$ cat src/rtl/d7_output_sequencer.sv
// d7_output_sequencer: accepts a binary value from the CPU output port and
// converts it to packed BCD with a serial double-dabble engine, one iteration
// per clock. It then presents the digits with bcd_valid high for HOLD_CYCLES.
module d7_output_sequencer #(
  parameter int WIDTH       = 32,
  parameter int DIGITS      = 8,
  parameter int HOLD_CYCLES = 16
) (
  input  logic                clk,
  input  logic                rst_n,
  input  logic                out_req,
  input  logic [WIDTH-1:0]    out_value,
  output logic                out_ack,
  output logic                busy,
  output logic [4*DIGITS-1:0] bcd_out,
  output logic                bcd_valid,
  output logic                overflow
);

  localparam int BW = 4 * DIGITS;
  localparam int SW = BW + WIDTH;
  localparam int IW = $clog2(WIDTH + 1);
  localparam int HW = $clog2(HOLD_CYCLES + 1);

  // Largest value that fits in DIGITS decimal digits (10^DIGITS - 1).
  function automatic logic [63:0] max_bcd_value();
    logic [63:0] p;
    p = 64'd1;
    for (int unsigned i = 0; i < DIGITS; i++) p = p * 64'd10;
    return p - 64'd1;
  endfunction

  localparam logic [63:0] MAX_VALUE = max_bcd_value();
  localparam logic [IW-1:0] LAST_ITER = IW'(WIDTH - 1);
  localparam logic [HW-1:0] HOLD_LAST = HW'(HOLD_CYCLES - 1);

  // One double-dabble iteration: add 3 to each BCD nibble >= 5, then shift left.
  function automatic logic [SW-1:0] dabble_step(input logic [SW-1:0] v);
    logic [SW-1:0] t;
    t = v;
    for (int unsigned d = 0; d < DIGITS; d++) begin
      if (t[WIDTH + 4*d +: 4] >= 4'd5)
        t[WIDTH + 4*d +: 4] = t[WIDTH + 4*d +: 4] + 4'd3;
    end
    return {t[SW-2:0], 1'b0};
  endfunction

  typedef enum logic [1:0] {IDLE, CONV, SHOW} state_t;

  state_t          state, state_nxt;
  logic [SW-1:0]   sr, sr_nxt, sr_step;
  logic [IW-1:0]   iter, iter_nxt;
  logic [HW-1:0]   hold, hold_nxt;
  logic            ovf_pend, ovf_pend_nxt;
  logic [BW-1:0]   bcd_out_nxt;
  logic            bcd_valid_nxt, out_ack_nxt, busy_nxt, overflow_nxt;
  logic            accept;

  // State and output registers; reset aborts any conversion in flight.
  always_ff @(posedge clk or negedge rst_n) begin
    if (!rst_n) begin
      state     <= IDLE;
      sr        <= '0;
      iter      <= '0;
      hold      <= '0;
      ovf_pend  <= 1'b0;
      bcd_out   <= '0;
      bcd_valid <= 1'b0;
      out_ack   <= 1'b0;
      busy      <= 1'b0;
      overflow  <= 1'b0;
    end else begin
      state     <= state_nxt;
      sr        <= sr_nxt;
      iter      <= iter_nxt;
      hold      <= hold_nxt;
      ovf_pend  <= ovf_pend_nxt;
      bcd_out   <= bcd_out_nxt;
      bcd_valid <= bcd_valid_nxt;
      out_ack   <= out_ack_nxt;
      busy      <= busy_nxt;
      overflow  <= overflow_nxt;
    end
  end

  // Next-state logic: conversion steps, hold countdown, and request acceptance.
  always_comb begin
    state_nxt     = state;
    sr_nxt        = sr;
    iter_nxt      = iter;
    hold_nxt      = hold;
    ovf_pend_nxt  = ovf_pend;
    bcd_out_nxt   = bcd_out;
    bcd_valid_nxt = bcd_valid;
    out_ack_nxt   = 1'b0;
    busy_nxt      = busy;
    overflow_nxt  = overflow;
    sr_step       = dabble_step(sr);
    accept        = out_req && (state == IDLE || state == SHOW);

    case (state)
      CONV: begin
        sr_nxt   = sr_step;
        iter_nxt = iter + 1'b1;
        if (iter == LAST_ITER) begin
          bcd_out_nxt   = ovf_pend ? '1 : sr_step[SW-1 -: BW];
          overflow_nxt  = ovf_pend;
          bcd_valid_nxt = 1'b1;
          busy_nxt      = 1'b0;
          hold_nxt      = HOLD_LAST;
          state_nxt     = SHOW;
        end
      end
      SHOW: begin
        if (hold == '0) begin
          bcd_valid_nxt = 1'b0;
          state_nxt     = IDLE;
        end else begin
          hold_nxt = hold - 1'b1;
        end
      end
      default: ;
    endcase

    // A request in IDLE or SHOW overrides the state-specific updates above.
    if (accept) begin
      sr_nxt        = {{BW{1'b0}}, out_value};
      iter_nxt      = '0;
      ovf_pend_nxt  = 64'(out_value) > MAX_VALUE;
      out_ack_nxt   = 1'b1;
      busy_nxt      = 1'b1;
      bcd_valid_nxt = 1'b0;
      state_nxt     = CONV;
    end
  end

endmodule

$ cat config.mk
export PLATFORM = asap7
export DESIGN_NAME = d7_output_sequencer
export DESIGN_NICKNAME = d
export VERILOG_FILES = /design/src/rtl/d7_output_sequencer.sv
export SDC_FILE = /design/constraint.sdc
export NUM_CORES = 1
export LEC_CHECK = 0
export ABC_AREA = 1
export BUFFER_PORTS_ARGS = -buffer_cell BUFx4_ASAP7_75t_R
export CORE_UTILIZATION = 49
export CORNER = BC
export CTS_CLUSTER_DIAMETER = 15
export DETAILED_ROUTE_END_ITERATION = 10
export GPL_ROUTABILITY_DRIVEN = 0
export PLACE_DENSITY = 0.69
export SLEW_MARGIN = 25
export SYNTH_ARGS = -nofsm -noshare
export SYNTH_HDL_FRONTEND = slang
export SYNTH_SLANG_ARGS = --single-unit
$ cat constraint.sdc
# times in ps, capacitances in fF
create_clock -name clk -period 280 [get_ports clk]
set_clock_uncertainty 5 [all_clocks]
set_input_delay 42 -clock clk [delete_from_list [all_inputs] [get_ports clk]]
set_output_delay 42 -clock clk [all_outputs]
set_load 0.5 [all_outputs]
# [Word-level counts from Yosys, hierarchy flattened]
# Cells that the tools add are included.
# Widths: inputs -> output; s select.
[classes] n_addsub=10 magnitude_cmp=9 n_eq_ne=7 n_mux=28 n_reduce_logical=12
[op_table] operator="$mux 64" n=2
[op_table] operator="$ge 4x3->1 const B" n=8
[op_table] operator="$gt 32x27->1 const B" n=1
[op_table] operator="$mux 32" n=1
[op_table] operator="$add 4x2->4 const B" n=7
[op_table] operator="$mux 4" n=7
[op_table] operator="$mux 6" n=2
[op_table] operator="$mux 5" n=2
[op_table] operator="$pmux 5 s2" n=1
[op_table] operator="$mux 1" n=7
[op_table] operator="$add 6x1->6 const B" n=1
[op_table] operator="$eq 6x5->1 const B" n=1
[op_table] operator="$mux 2" n=3
[op_table] operator="$reduce_and 3->1" n=2
[op_table] operator="$reduce_bool 2->1" n=3
[op_table] operator="$logic_not 5->1" n=1
[op_table] operator="$sub 5x1->5 const B" n=1
[op_table] operator="$ne 2x2->1 const B" n=2
[op_table] operator="$pmux 2 s2" n=1
[op_table] operator="$reduce_and 2->1" n=2
[op_table] operator="$add 3x2->3 const B" n=1
[op_table] operator="$mux 3" n=1
[op_table] operator="$ne 3x2->1 const B" n=1
[op_table] operator="$ne 3x3->1 const B" n=1
[op_table] operator="7 further kinds" n=7
[word_totals] register_bits=114 input_bits=35

# [Longest topological paths before layout]
# Gate-level depths: netlist (run 1).
[depth] word_depth=5 mapped_depth=9

# [Least setup slack after synthesis (run 1)]
# No wires, ideal clock.
[synth_path] path_kind="register to register" from="register state[0]" to="register sr[10]" setup_time_ps=14.8 t_arrival_ps=163.4 t_required_ps=260.2 setup_slack_ps=96.8 stages_incl_launch_ff=8 path_buffers=3 synth_period_minus_slack_ps=183.2 cell_sequence="DFFASRHQNx1 BUFx6f NAND2x2 INVx5 NOR2x2 BUFx6f BUFx3 AO221x2"
[synth_between] elab_chain_len=4 elab_cells_between_ends=7
[synth_rtl] element="start: declaration" line="50" text="state_t state, state_nxt;"
[synth_rtl] element="start signal: assignment" line="73" text="state <= state_nxt;"
[synth_rtl] element="$eq 2x2->1 / $logic_not 2->1 (equally long branches)" line="99" text="accept = out_req && (state == IDLE || state == SHOW);"
[synth_rtl] element="$logic_or 1x1->1 (*)" line="99"
[synth_rtl] element="$logic_and 1x1->1 (*)" line="99"
[synth_rtl] element="net accept" line="57" text="logic accept;"
[synth_rtl] element="$mux 64 / $reduce_bool 2->1 (equally long branches)"
[synth_rtl] element="end signal: assignment" line="74" text="sr <= sr_nxt;"
[synth_rtl] element="end: declaration" line="51" text="logic [SW-1:0] sr, sr_nxt, sr_step;"
# Mark *: on every way through the listed nets, which the timed path passes. The rest lies on a longest branch.
# A chain may end at the register's enable or synchronous reset.

# [Worst setup path after layout (run 1)]
[layout_path] from="register state[0]" to="register bcd_out[10]"
[layout_between] elab_chain_len=2
[layout_rtl] element="$eq 2x1->1" line="101" text="case (state)"
[layout_rtl] element="$reduce_and 2->1 (no line)"
[layout_rtl] element="end signal: assignment" line="78" text="bcd_out <= bcd_out_nxt;"
[layout_rtl] element="end: declaration" line="15" text="output logic [4*DIGITS-1:0] bcd_out,"
# No other way between the ends.

==> reports/metrics.csv, run 1 <==
stage;metric;value;unit
synth;yosys.cell_types.count;31;
synth;synth_fa_ha_area_share;0;%
setup_path;worstSetupPathType;flip-flop to flip-flop;
pwr;totalPowerFinal;2.880;mW
placed_design;place_hpwl;1079;um
pwr;p_int;1.825;mW
setup_path;cp.required;320;ps
setup_path;r2r_setup_slack;27;ps
route;post_drt_wl_per_cell;1.783;um
setup_path;cp-start-kind;flip-flop;
sta;relSlewSlack;49.79;%
sta;fmax;3948;MHz
pwr;power.share.sequential;31.6;%
setup_path;worst_setup_path_end_kind;flip-flop;
setup_path;startpoint;state[0]$_DFFE_PN0P_;
sta;final.min_clock_period;253.3;ps
setup_path;r2r_cells;7;
cells_and_area;final_area;104.8;sq um
worst_hold_path;min_path_type;primary input to flip-flop;
floorplanning;die-area;231.4;sq um
pwr;power_density;27470;nW/um^2
sta;fin_tns_setup;0;ps
floorplanning;initial_core_util;50.09;%
floorplanning;core;170.8;sq um
route;drt-pass1-iter-count;4;
route;viasPerCell;6.599;
placed_design;port_buffers;70;
sta;hold_viol;0;
clock_network;cts.clk_slew.worst_paths;11;ps
clock_network;clk_path_buf_depth;2;
synth;syn_avg_cell_area;0.1509;sq um
setup_path;r2r_start;state[0]$_DFFE_PN0P_;
synth;synth_comb_area_leader;compound AO/OA/AOI/OAI gates;
sta;rsz0062_at_grt;false;
clock_network;cts-root-buf;BUFx4;
synth;synth-xor-area-share;3.187;%
setup_path;crit_arrival;294;ps
pwr;leakage;49.54;nW
route;drc_errors;0;
sta;setup_slack;26.74;ps
global_route;grt_pass1_wl;2578;um
cells_and_area;drive_above_1_share;24.94;%
placed_design;pre_cts_slack;36.58;ps
sta;worst_pin_slew;160.7;ps
pwr;power_frac_comb;41.5;%
synth;synthCells;567;
outcome;outcome;completed;
floorplanning;die_x;15.21;um
route;ant_nets;0;
floorplanning;rows;48;
floorplanning;die_h;15.21;um
global_route;grt_pass1_vias;5418;
synth;synth_seq_cells;113;
clock_network;cts_buffers;17;
setup_path;path_max_fanout;37;
clock_network;cts_tree;done;
setup_path;regToRegEndpoint;bcd_out[10]$_DFFE_PN0P_;
route;num_vias;5715;
pwr;peakVddDrop;8.249;mV
global_route;track_usage;8.648;%
global_route;grt_remaining_overflow;0;
global_route;grt_max_degree;47;
pwr;p_clk_share;26.9;%
sta;slew_viol_final;0;
clock_network;htreeDepth;4;
cells_and_area;num_antenna_cells;0;
placed_design;dpl_cell_area;98.90;sq um
clock_network;clk_latency;61;ps
clock_network;cts.sinks;113;
synth;ys_seq_area_share;50.08;%
sta;finalSetupViolCount;0;
floorplanning;io_pins;71;
synth;synth_simple_gate_area_share;15.05;%
synth;synth_compound_area_share;22.58;%
synth;synthesis.area;85.54;sq um
cells_and_area;nNetsFinal;792;
cells_and_area;area_growth;22.55;%
sta;min_period_over_period;90.45;%
pwr;switching_power;1.055;mW
setup_path;crit_end;bcd_out[10]$_DFFE_PN0P_;
route;first_iter_violations;188;
flow_run;max_cap_violations;0;
route;drt-total-wl;1544;um
clock_network;post-cts-setup-buffers;0;
pwr;p_sw_share;36.64;%
synth;yosysWarnings;1;
## flip-flops by register name, summed over array words and instances, names as in the netlist
register and flops:
bcd_valid 1, iter 6, sr 64, busy 1
bcd_out 32, ovf_pend 1, out_ack 1, hold 5
state 1, overflow 1
## stage by stage
step	utilization, %	std cells	hold slack [ps]
final	61.39	866	6.192
after global routing	61.39	866	2.579
after CTS	61.35	865	1.626
after detailed placement	57.92	829	34.44
after global placement	57.92	829	33.77
after floorplan	-	679	20.10
## worst min-delay path by stage
stage / from / end / slack, ps / depth (start not counted)
floorplan: rst_n / bcd_out[0]$_DFFE_PN0P_ / 20 / 0
global placement: hold[4]$_DFFE_PN0P_ / hold[4]$_DFFE_PN0P_ / 34 / 1
detailed placement: hold[4]$_DFFE_PN0P_ / hold[4]$_DFFE_PN0P_ / 34 / 1
CTS: out_value[27] / sr[27]$_DFFE_PN0P_ / 2 / 2
global route: out_value[1] / sr[1]$_DFFE_PN0P_ / 3 / 3
finish: out_value[1] / sr[1]$_DFFE_PN0P_ / 6 / 3
## worst max-delay path, cell delays in order (launching register included)
cell         delay [ps]
DFFASRHQNx1          55
INVx1                14
NAND2x1              11
NOR2x1               17
NAND2x2              10
BUFx3                30
AND2x2               42
AOI21x1              10
## power by group through the flow
stage	sequential (mW)	combinational, mW	clock (mW)
after detailed placement	0.918	1.19	0
after floorplan	0.900	1.08	0
final	0.910	1.19	0.775
after CTS	0.910	1.20	0.784
after global routing	0.920	1.25	0.806
after global placement	0.915	1.17	0
## Yosys cell counts
| cell | count | area, sq um |
|---|---|---|
| AND2x2 | 22 | 1.925 |
| AND3x1 | 29 | 2.537 |
| AND4x1 | 1 | 0.1021 |
| AO21x1 | 19 | 1.662 |
| AO221x1 | 11 | 1.604 |
| AO221x2 | 20 | 3.208 |
| AO32x1 | 8 | 0.9331 |
| AOI211x1 | 2 | 0.3499 |
| AOI21x1 | 24 | 2.799 |
| AOI22x1 | 23 | 3.353 |
| BUFx12f | 1 | 0.2624 |
| BUFx2 | 14 | 1.021 |
| BUFx3 | 9 | 0.7873 |
| BUFx6f | 3 | 0.4374 |
| DFFASRHQNx1 | 113 | 42.84 |
| INVx1 | 116 | 5.074 |
| INVx2 | 1 | 0.05832 |
| INVx5 | 1 | 0.1021 |
| NAND2x1 | 48 | 4.199 |
| NAND2x2 | 2 | 0.2916 |
| NAND3x1 | 1 | 0.1604 |
| NOR2x1 | 29 | 2.537 |
| NOR2x2 | 2 | 0.2916 |
| NOR3x1 | 3 | 0.4811 |
| OA21x2 | 5 | 0.5103 |
| OAI21x1 | 22 | 2.566 |
| OAI22x1 | 16 | 2.333 |
| OR2x2 | 4 | 0.3499 |
| TIEHIx1 | 1 | 0.04374 |
| XNOR2x2 | 1 | 0.1604 |
| XOR2x2 | 16 | 2.566 |
## cell families after synthesis
| logic type | Yosys count |
|---|---|
| compound gates | 150 |
| buf+inv | 145 |
| flops | 113 |
| other cells | 1 |
| xor+xnor | 17 |
| simple gates | 141 |
## layout make-up
| type | count | area (sq um) |
|---|---|---|
| well taps | 96 | 2.799 |
| flip-flops and latches | 113 | 42.84 |
| repair buffers | 86 | 8.529 |
| multi-input cells | 308 | 34.92 |
| inverters | 118 | 5.234 |
| fillers | 877 | 65.93 |
| tie cells | 113 | 4.943 |
| clock inverters | 1 | 0.07290 |
| clock buffers | 31 | 5.497 |
## layer usage
metal | routed length (um) | up-vias | part of all wire (%) | GRT usage, %
M4 | 124 | 64 | 8.0 | 2.456
M3 | 752 | 291 | 49 | 16.53
M6 | 0 | 0 | 0 | 0
M5 | 63 | 2 | 4.1 | 3.378
M7 | 0 | - | 0 | 0
M1 | - | 2137 | - | -
M2 | 603 | 3221 | 39 | 20.34
## cells in the final DEF (no fill, tap or decap), drive strengths merged, types with 5 or more instances in the layout
cell and count:
INV 119, BUF 117, DFFASRHQN 113, TIEHI 113, NAND2 50, NOR2 31, AO221 31, AND3 29
AOI21 24, AOI22 23, AND2 22, OAI21 22, AO21 19, XOR2 16, OAI22 16, AO32 8
OA21 5
## repair_timing
item                                   CTS  global route
hold buffers                             4             1
setup endpoints to repair                0             0
gates resized for setup                  0             0
endpoints found under the hold margin   40             1
(Power assumes the default switching activity.)
==> run 2, diff against run 1 <==
Settings changed: PLACE_DENSITY 0.69 to 0.76.
==> run 2 against run 1 <==
The flow now finishes with violations (hold timing). Utilization fell by 0.077 points. Largest cell class unchanged. Critical path depth did not move. Die area did not move. Global-route usage fell by 0.10 points. Power rose by 0.68%. Largest power group unchanged. Flip-flop and latch count did not move.
==> reports/metrics.csv, run 2 (synthesis results as in run 1) <==
stage;metric;value;unit;change
clock_network;clk_latency;61;ps;about the same
cells_and_area;regMostFlops;sr;;
clock_network;cts_tree;done;;
pwr;power_density;27690;nW/um^2;+0.80%
global_route;grt_max_degree;67;;+43%
pwr;leakage;49.61;nW;+0.12%
setup_path;crit_arrival;292;ps;about the same
sta;slew_viol_final;0;;unchanged
route;first_iter_violations;217;;+15%
cells_and_area;area_growth;22.40;%;
sta;fin_tns_setup;0;ps;unchanged
placed_design;dpl_cell_area;98.78;sq um;-0.12%
sta;final.min_clock_period;251.3;ps;-1.947 ps
clock_network;cts.sinks;113;;unchanged
floorplanning;initial_core_util;50.09;%;unchanged
clock_network;post-cts-setup-buffers;0;;unchanged
route;drt-total-wl;1523;um;-1.4%
global_route;grt_remaining_overflow;0;;unchanged
cells_and_area;multi_input_area;34.92;sq um;unchanged
worst_hold_path;min_path_type;primary input to async pin;;
route;post_drt_wl_per_cell;1.769;um;-0.79%
setup_path;cp.required;321;ps;about the same
floorplanning;rows;48;;unchanged
setup_path;path_max_fanout;37;;unchanged
clock_network;cts.clk_slew.worst_paths;10;ps;about the same
floorplanning;io_pins;71;;unchanged
cells_and_area;ff_latch_area;42.84;sq um;unchanged
cells_and_area;final_common_cell;INVx1;;
sta;hold_viol;1;;+1
sta;fmax;3979;MHz;+0.77%
pwr;peakVddDrop;8.406;mV;+1.9%
global_route;grt_pass1_vias;5424;;+0.11%
cells_and_area;num_antenna_cells;0;;unchanged
floorplanning;die_h;15.21;um;unchanged
route;ant_nets;0;;unchanged
floorplanning;core;170.8;sq um;unchanged
clock_network;htreeDepth;4;;unchanged
sta;worst_hold_slack;-0.7605;ps;-6.953 ps
cells_and_area;reg.largest.list;sr x64, bcd_out x32, iter x6;;
flow_run;max_cap_violations;0;;unchanged
placed_design;place_hpwl;1078;um;about the same
floorplanning;die-area;231.4;sq um;unchanged
setup_path;cp-start-kind;flip-flop;;
cells_and_area;layout_common_cells;INVx1 (116), DFFASRHQNx1 (113), TIEHIx1 (113);;
sta;finalSetupViolCount;0;;unchanged
route;drt-pass1-iter-count;4;;unchanged
cells_and_area;nNetsFinal;788;;-0.51%
clock_network;cts-root-buf;BUFx4;;
route;num_vias;5695;;-0.35%
cells_and_area;final_area;104.7;sq um;-0.12%
global_route;grt_pass1_wl;2559;um;-0.74%
outcome;outcome;finished with violations;;
placed_design;port_buffers;70;;unchanged
cells_and_area;drive_above_1_share;24.44;%;-0.49 points
global_route;track_usage;8.545;%;-0.10 points
sta;rsz0062_at_grt;false;;
sta;min_period_over_period;89.76;%;-0.70 points
setup_path;worst_setup_path_end_kind;flip-flop;;
clock_network;cts_buffers;17;;unchanged
setup_path;worstSetupPathType;flip-flop to flip-flop;;
cells_and_area;largest_reg_flops;64;;unchanged
outcome;violations;hold timing;;
sta;relSlewSlack;43.47;%;-6.3 points
sta;worst_pin_slew;180.9;ps;+20.20 ps
floorplanning;die_x;15.21;um;unchanged
clock_network;clk_path_buf_depth;2;;unchanged
route;viasPerCell;6.614;;+0.23%
setup_path;startpoint;state[0]$_DFFE_PN0P_;;
route;drc_errors;0;;unchanged
cells_and_area;fill_cells;846;;-3.5%
setup_path;r2r_start;state[0]$_DFFE_PN0P_;;
==> run 2: cell count changes in the layout (fill, tap and decap cells not counted), sizes merged <==
cell  delta
BUF      -9
INV      +4
==> run 2: area by class of cell <==
cell class              count  share of cell area, %
flip-flops and latches    113                  40.91
multi-input cells         308                  33.35
repair buffers             82                  7.896
clock buffers              26                  5.055
inverters                 118                  4.999
tie cells                 113                  4.721
well taps                  96                  2.674
clock inverters             5                 0.3899
==> run 2: routing by layer <==
metal / part of all wire, % / vias to the layer above / track usage (%) / wire [um]
M1: - / 2128 / - / -
M3: 50 / 334 / 16.59 / 754
M6: 0 / 0 / 0 / 0
M7: 0 / - / 0 / 0
M2: 37 / 3179 / 19.60 / 564
M5: 3.3 / 0 / 2.627 / 51
M4: 10 / 54 / 3.298 / 152
==> run 2: per-stage QoR <==
step,util [%],std cells,worst slack (ps),hold slack [ps],power [mW]
3_3_place_gp,57.85,827,42.22,33.81,2.080
6_report,61.31,861,28.68,-0.7605,2.899
2_1_floorplan,-,679,96.76,20.10,1.985
4_1_cts,61.27,860,34.91,0.9234,2.903
3_5_place_dp,57.85,827,36.37,34.83,2.101
5_1_grt,61.31,861,22.05,2.955,2.996
==> run 2: where the power goes <==
part / switching, mW / leakage, nW / internal [mW]
logic: 0.678 / 32.0 / 0.514
clock network: 0.261 / 5.33 / 0.537
registers: 0.135 / 12.3 / 0.775
==> run 2: path summary, 6_finish.rpt <==
path | endpoint | slack [ps] | cells after the start
setup / recovery | bcd_out[6]$_DFFE_PN0P_ | 29 | 7
hold / removal | hold[3]$_DFFE_PN0P_ | -0.8 | 2
setup reg to reg | bcd_out[6]$_DFFE_PN0P_ | 29 | 7
hold reg to reg | hold[4]$_DFFE_PN0P_ | 35 | 1
max in group asynchronous | iter[1]$_DFFE_PN0P_ | 166 | 3
min in group clk | sr[6]$_DFFE_PN0P_ | 5 | 3
==> run 2: repair_timing <==
action                                 CTS  global route
resized for setup                        0             0
hold buffers                             2             1
endpoints found under the hold margin    2             1
==> run 2: worst max-delay path, stage by stage (launching register included) <==
cell and delay [ps]:
DFFASRHQNx1 55, INVx1 14, NAND2x1 11, NOR2x1 17
NAND2x2 10, BUFx3 28, AND2x2 42, AOI21x1 10
==> run 3, diff against run 2 <==
Settings changed: PLACE_DENSITY 0.76 to 0.7.
==> run 3 against run 2 <==
The run still ends with hold timing unresolved. Flip-flop and latch count stayed put. Utilization is 0.25 points lower. Worst setup slack better by 23 ps. Sequential share of layout area is 0.17 points higher. Power is 2.9% lower. Register-to-register slack improved by 23 ps.
==> reports/metrics.csv, run 3 (synthesis results as in run 1) <==
stage;metric;value;unit;change
clock_network;clk_path_buf_depth;2;;unchanged
setup_path;worstSetupPathType;flip-flop to flip-flop;;
global_route;grt_pass1_vias;5482;;+1.1%
cells_and_area;num_antenna_cells;0;;unchanged
sta;final.min_clock_period;228.3;ps;-22.97 ps
cells_and_area;largest_reg_flops;64;;unchanged
pwr;totalPowerFinal;2.816;mW;-2.9%
route;drt-total-wl;1531;um;+0.53%
clock_network;cts.sinks;113;;unchanged
cells_and_area;final_area;104.3;sq um;-0.40%
clock_network;cts.clk_slew.worst_paths;10;ps;about the same
clock_network;post-cts-setup-buffers;0;;unchanged
route;ant_nets;0;;unchanged
setup_path;crit_end;sr[62]$_DFFE_PN0P_;;
cells_and_area;reg.largest.list;sr x64, bcd_out x32, iter x6;;
clock_network;cts_tree;done;;
sta;hold_viol;2;;+1
floorplanning;io_pins;71;;unchanged
outcome;outcome;finished with violations;;
setup_path;startpoint;state[0]$_DFFE_PN0P_;;
cells_and_area;fin_cells;864;;+0.35%
route;drc_errors;0;;unchanged
sta;rsz0062_at_grt;false;;
floorplanning;die_h;15.21;um;unchanged
setup_path;r2r_setup_slack;52;ps;+23 ps
sta;fin_tns_setup;0;ps;unchanged
cells_and_area;layout_common_cells;INVx1 (116), DFFASRHQNx1 (113), TIEHIx1 (113);;
cells_and_area;nNetsFinal;790;;+0.25%
setup_path;r2r_cells;6;;-1
pwr;peakVddDrop;9.628;mV;+15%
sta;min_period_over_period;81.55;%;-8.2 points
sta;slew_viol_final;0;;unchanged
global_route;busiest_layer;M2;;
outcome;violations;hold timing;;
global_route;grt_remaining_overflow;0;;unchanged
floorplanning;rows;48;;unchanged
setup_path;r2r_start;state[0]$_DFFE_PN0P_;;
floorplanning;initial_core_util;50.09;%;unchanged
setup_path;path_cells;NAND2x2, INVx5, NOR2x2, INVx2, OR2x2, OAI21x1;;
cells_and_area;area_growth;21.90;%;
global_route;m3_usage;16.94;%;+0.34 points
route;post_drt_wl_per_cell;1.772;um;+0.18%
setup_path;cp.depth;6;;-1
placed_design;dpl_cell_area;99.04;sq um;+0.27%
route;drt-pass1-iter-count;5;;+1
global_route;grt_pass1_wl;2568;um;+0.35%
route;first_iter_violations;147;;-32%
floorplanning;die-area;231.4;sq um;unchanged
cells_and_area;final_common_cell;INVx1;;
route;num_vias;5703;;+0.14%
flow_run;max_cap_violations;0;;unchanged
sta;worst_hold_slack;-0.4856;ps;+0.2748 ps
global_route;track_usage;8.569;%;+0.024 points
worst_hold_path;min_path_type;primary input to async pin;;
placed_design;place_inst;830;;+0.36%
setup_path;slowest_stage;DFFASRHQNx1;;
clock_network;htreeDepth;4;;unchanged
clock_network;cts-root-buf;BUFx4;;
pwr;power_density;27000;nW/um^2;-2.5%
floorplanning;core;170.8;sq um;unchanged
setup_path;critPathTopFamily;simple AND/OR/NAND/NOR gates;;
setup_path;cp-start-kind;flip-flop;;
cells_and_area;drive_above_1_share;24.74;%;+0.30 points
setup_path;regToRegEndpoint;sr[62]$_DFFE_PN0P_;;
route;viasPerCell;6.601;;-0.21%
setup_path;path_max_fanout;17;;-54%
placed_design;port_buffers;70;;unchanged
sta;worst_pin_slew;184.9;ps;+4.021 ps
sta;fmax;4379;MHz;+10%
floorplanning;die_x;15.21;um;unchanged
setup_path;cp.required;319;ps;-2 ps
sta;finalSetupViolCount;0;;unchanged
setup_path;slowest_delay;57;ps;+2 ps
pwr;leakage;49.09;nW;-1.0%
clock_network;cts-hold-fix-buffers;2;;unchanged
setup_path;path_buf_inv;2;;unchanged
global_route;grtUsagem2;19.90;%;+0.29 points
setup_path;crit_arrival;267;ps;-25 ps
clock_network;clk_latency;60;ps;about the same
cells_and_area;regMostFlops;sr;;
clock_network;post_cts_resize_count;0;;unchanged
global_route;use_m4;2.302;%;-1.0 points
sta;relSlewSlack;42.22;%;-1.3 points
clock_network;cts_buffers;17;;unchanged
global_route;grt_max_degree;77;;+15%
cells_and_area;fill_cells;908;;+7.3%
placed_design;place_hpwl;1074;um;-0.42%
setup_path;worst_setup_path_end_kind;flip-flop;;
==> run 3: cell types whose count changed in the layout (fill, tap and decap cells not counted), sizes merged <==
cell	previous run	this run
INV	123	121
BUF	108	113
==> run 3: stage by stage <==
step                hold slack, ps  setup WS, ps  util, %
floorplan                    20.10         96.76        -
global placement             33.62         39.35    58.00
detailed placement           34.27         37.67    58.00
CTS                          1.705         50.24    61.07
global route                0.4796         41.59    61.07
finish                     -0.4856         51.66    61.07
==> run 3: area by class of cell <==
class / count / area (sq um) / area share (%)
clock inverter: 3 / 0.2187 / 0.2097
tap: 96 / 2.799 / 2.685
tie: 113 / 4.943 / 4.740
clock buffer: 29 / 4.870 / 4.670
timing repair buffer: 84 / 8.456 / 8.110
inverter: 118 / 5.234 / 5.020
multi-input combinational: 308 / 34.92 / 33.49
sequential: 113 / 42.84 / 41.08
==> run 3: where the power goes <==
| part | internal [mW] | switching [mW] | total [mW] | leakage [nW] |
|---|---|---|---|---|
| Clock | 0.469 | 0.246 | 0.714 | 4.57 |
| Sequential | 0.776 | 0.136 | 0.911 | 12.3 |
| Combinational | 0.517 | 0.674 | 1.19 | 32.3 |
| Total | 1.76 | 1.05 | 2.82 | 49.1 |
==> run 3: metal layers <==
| metal | share of wire [%] | wire (um) |
|---|---|---|
| M4 | 7.9 | 121 |
| M5 | 3.7 | 57 |
| M6 | 0 | 0 |
| M7 | 0 | 0 |
| M2 | 38 | 585 |
| M3 | 50 | 767 |
==> run 3: how the worst min path moves through the flow <==
stage                                    from                      to  slack [ps]  depth (start not counted)
after global placement    hold[4]$_DFFE_PN0P_     hold[4]$_DFFE_PN0P_          34                          1
final                                   rst_n      sr[16]$_DFFE_PN0P_        -0.5                          2
after CTS                       out_value[27]      sr[27]$_DFFE_PN0P_           2                          2
after global routing            out_value[27]      sr[27]$_DFFE_PN0P_         0.5                          2
after detailed placement  hold[4]$_DFFE_PN0P_     hold[4]$_DFFE_PN0P_          34                          1
after floorplan                         rst_n  bcd_out[0]$_DFFE_PN0P_          20                          0
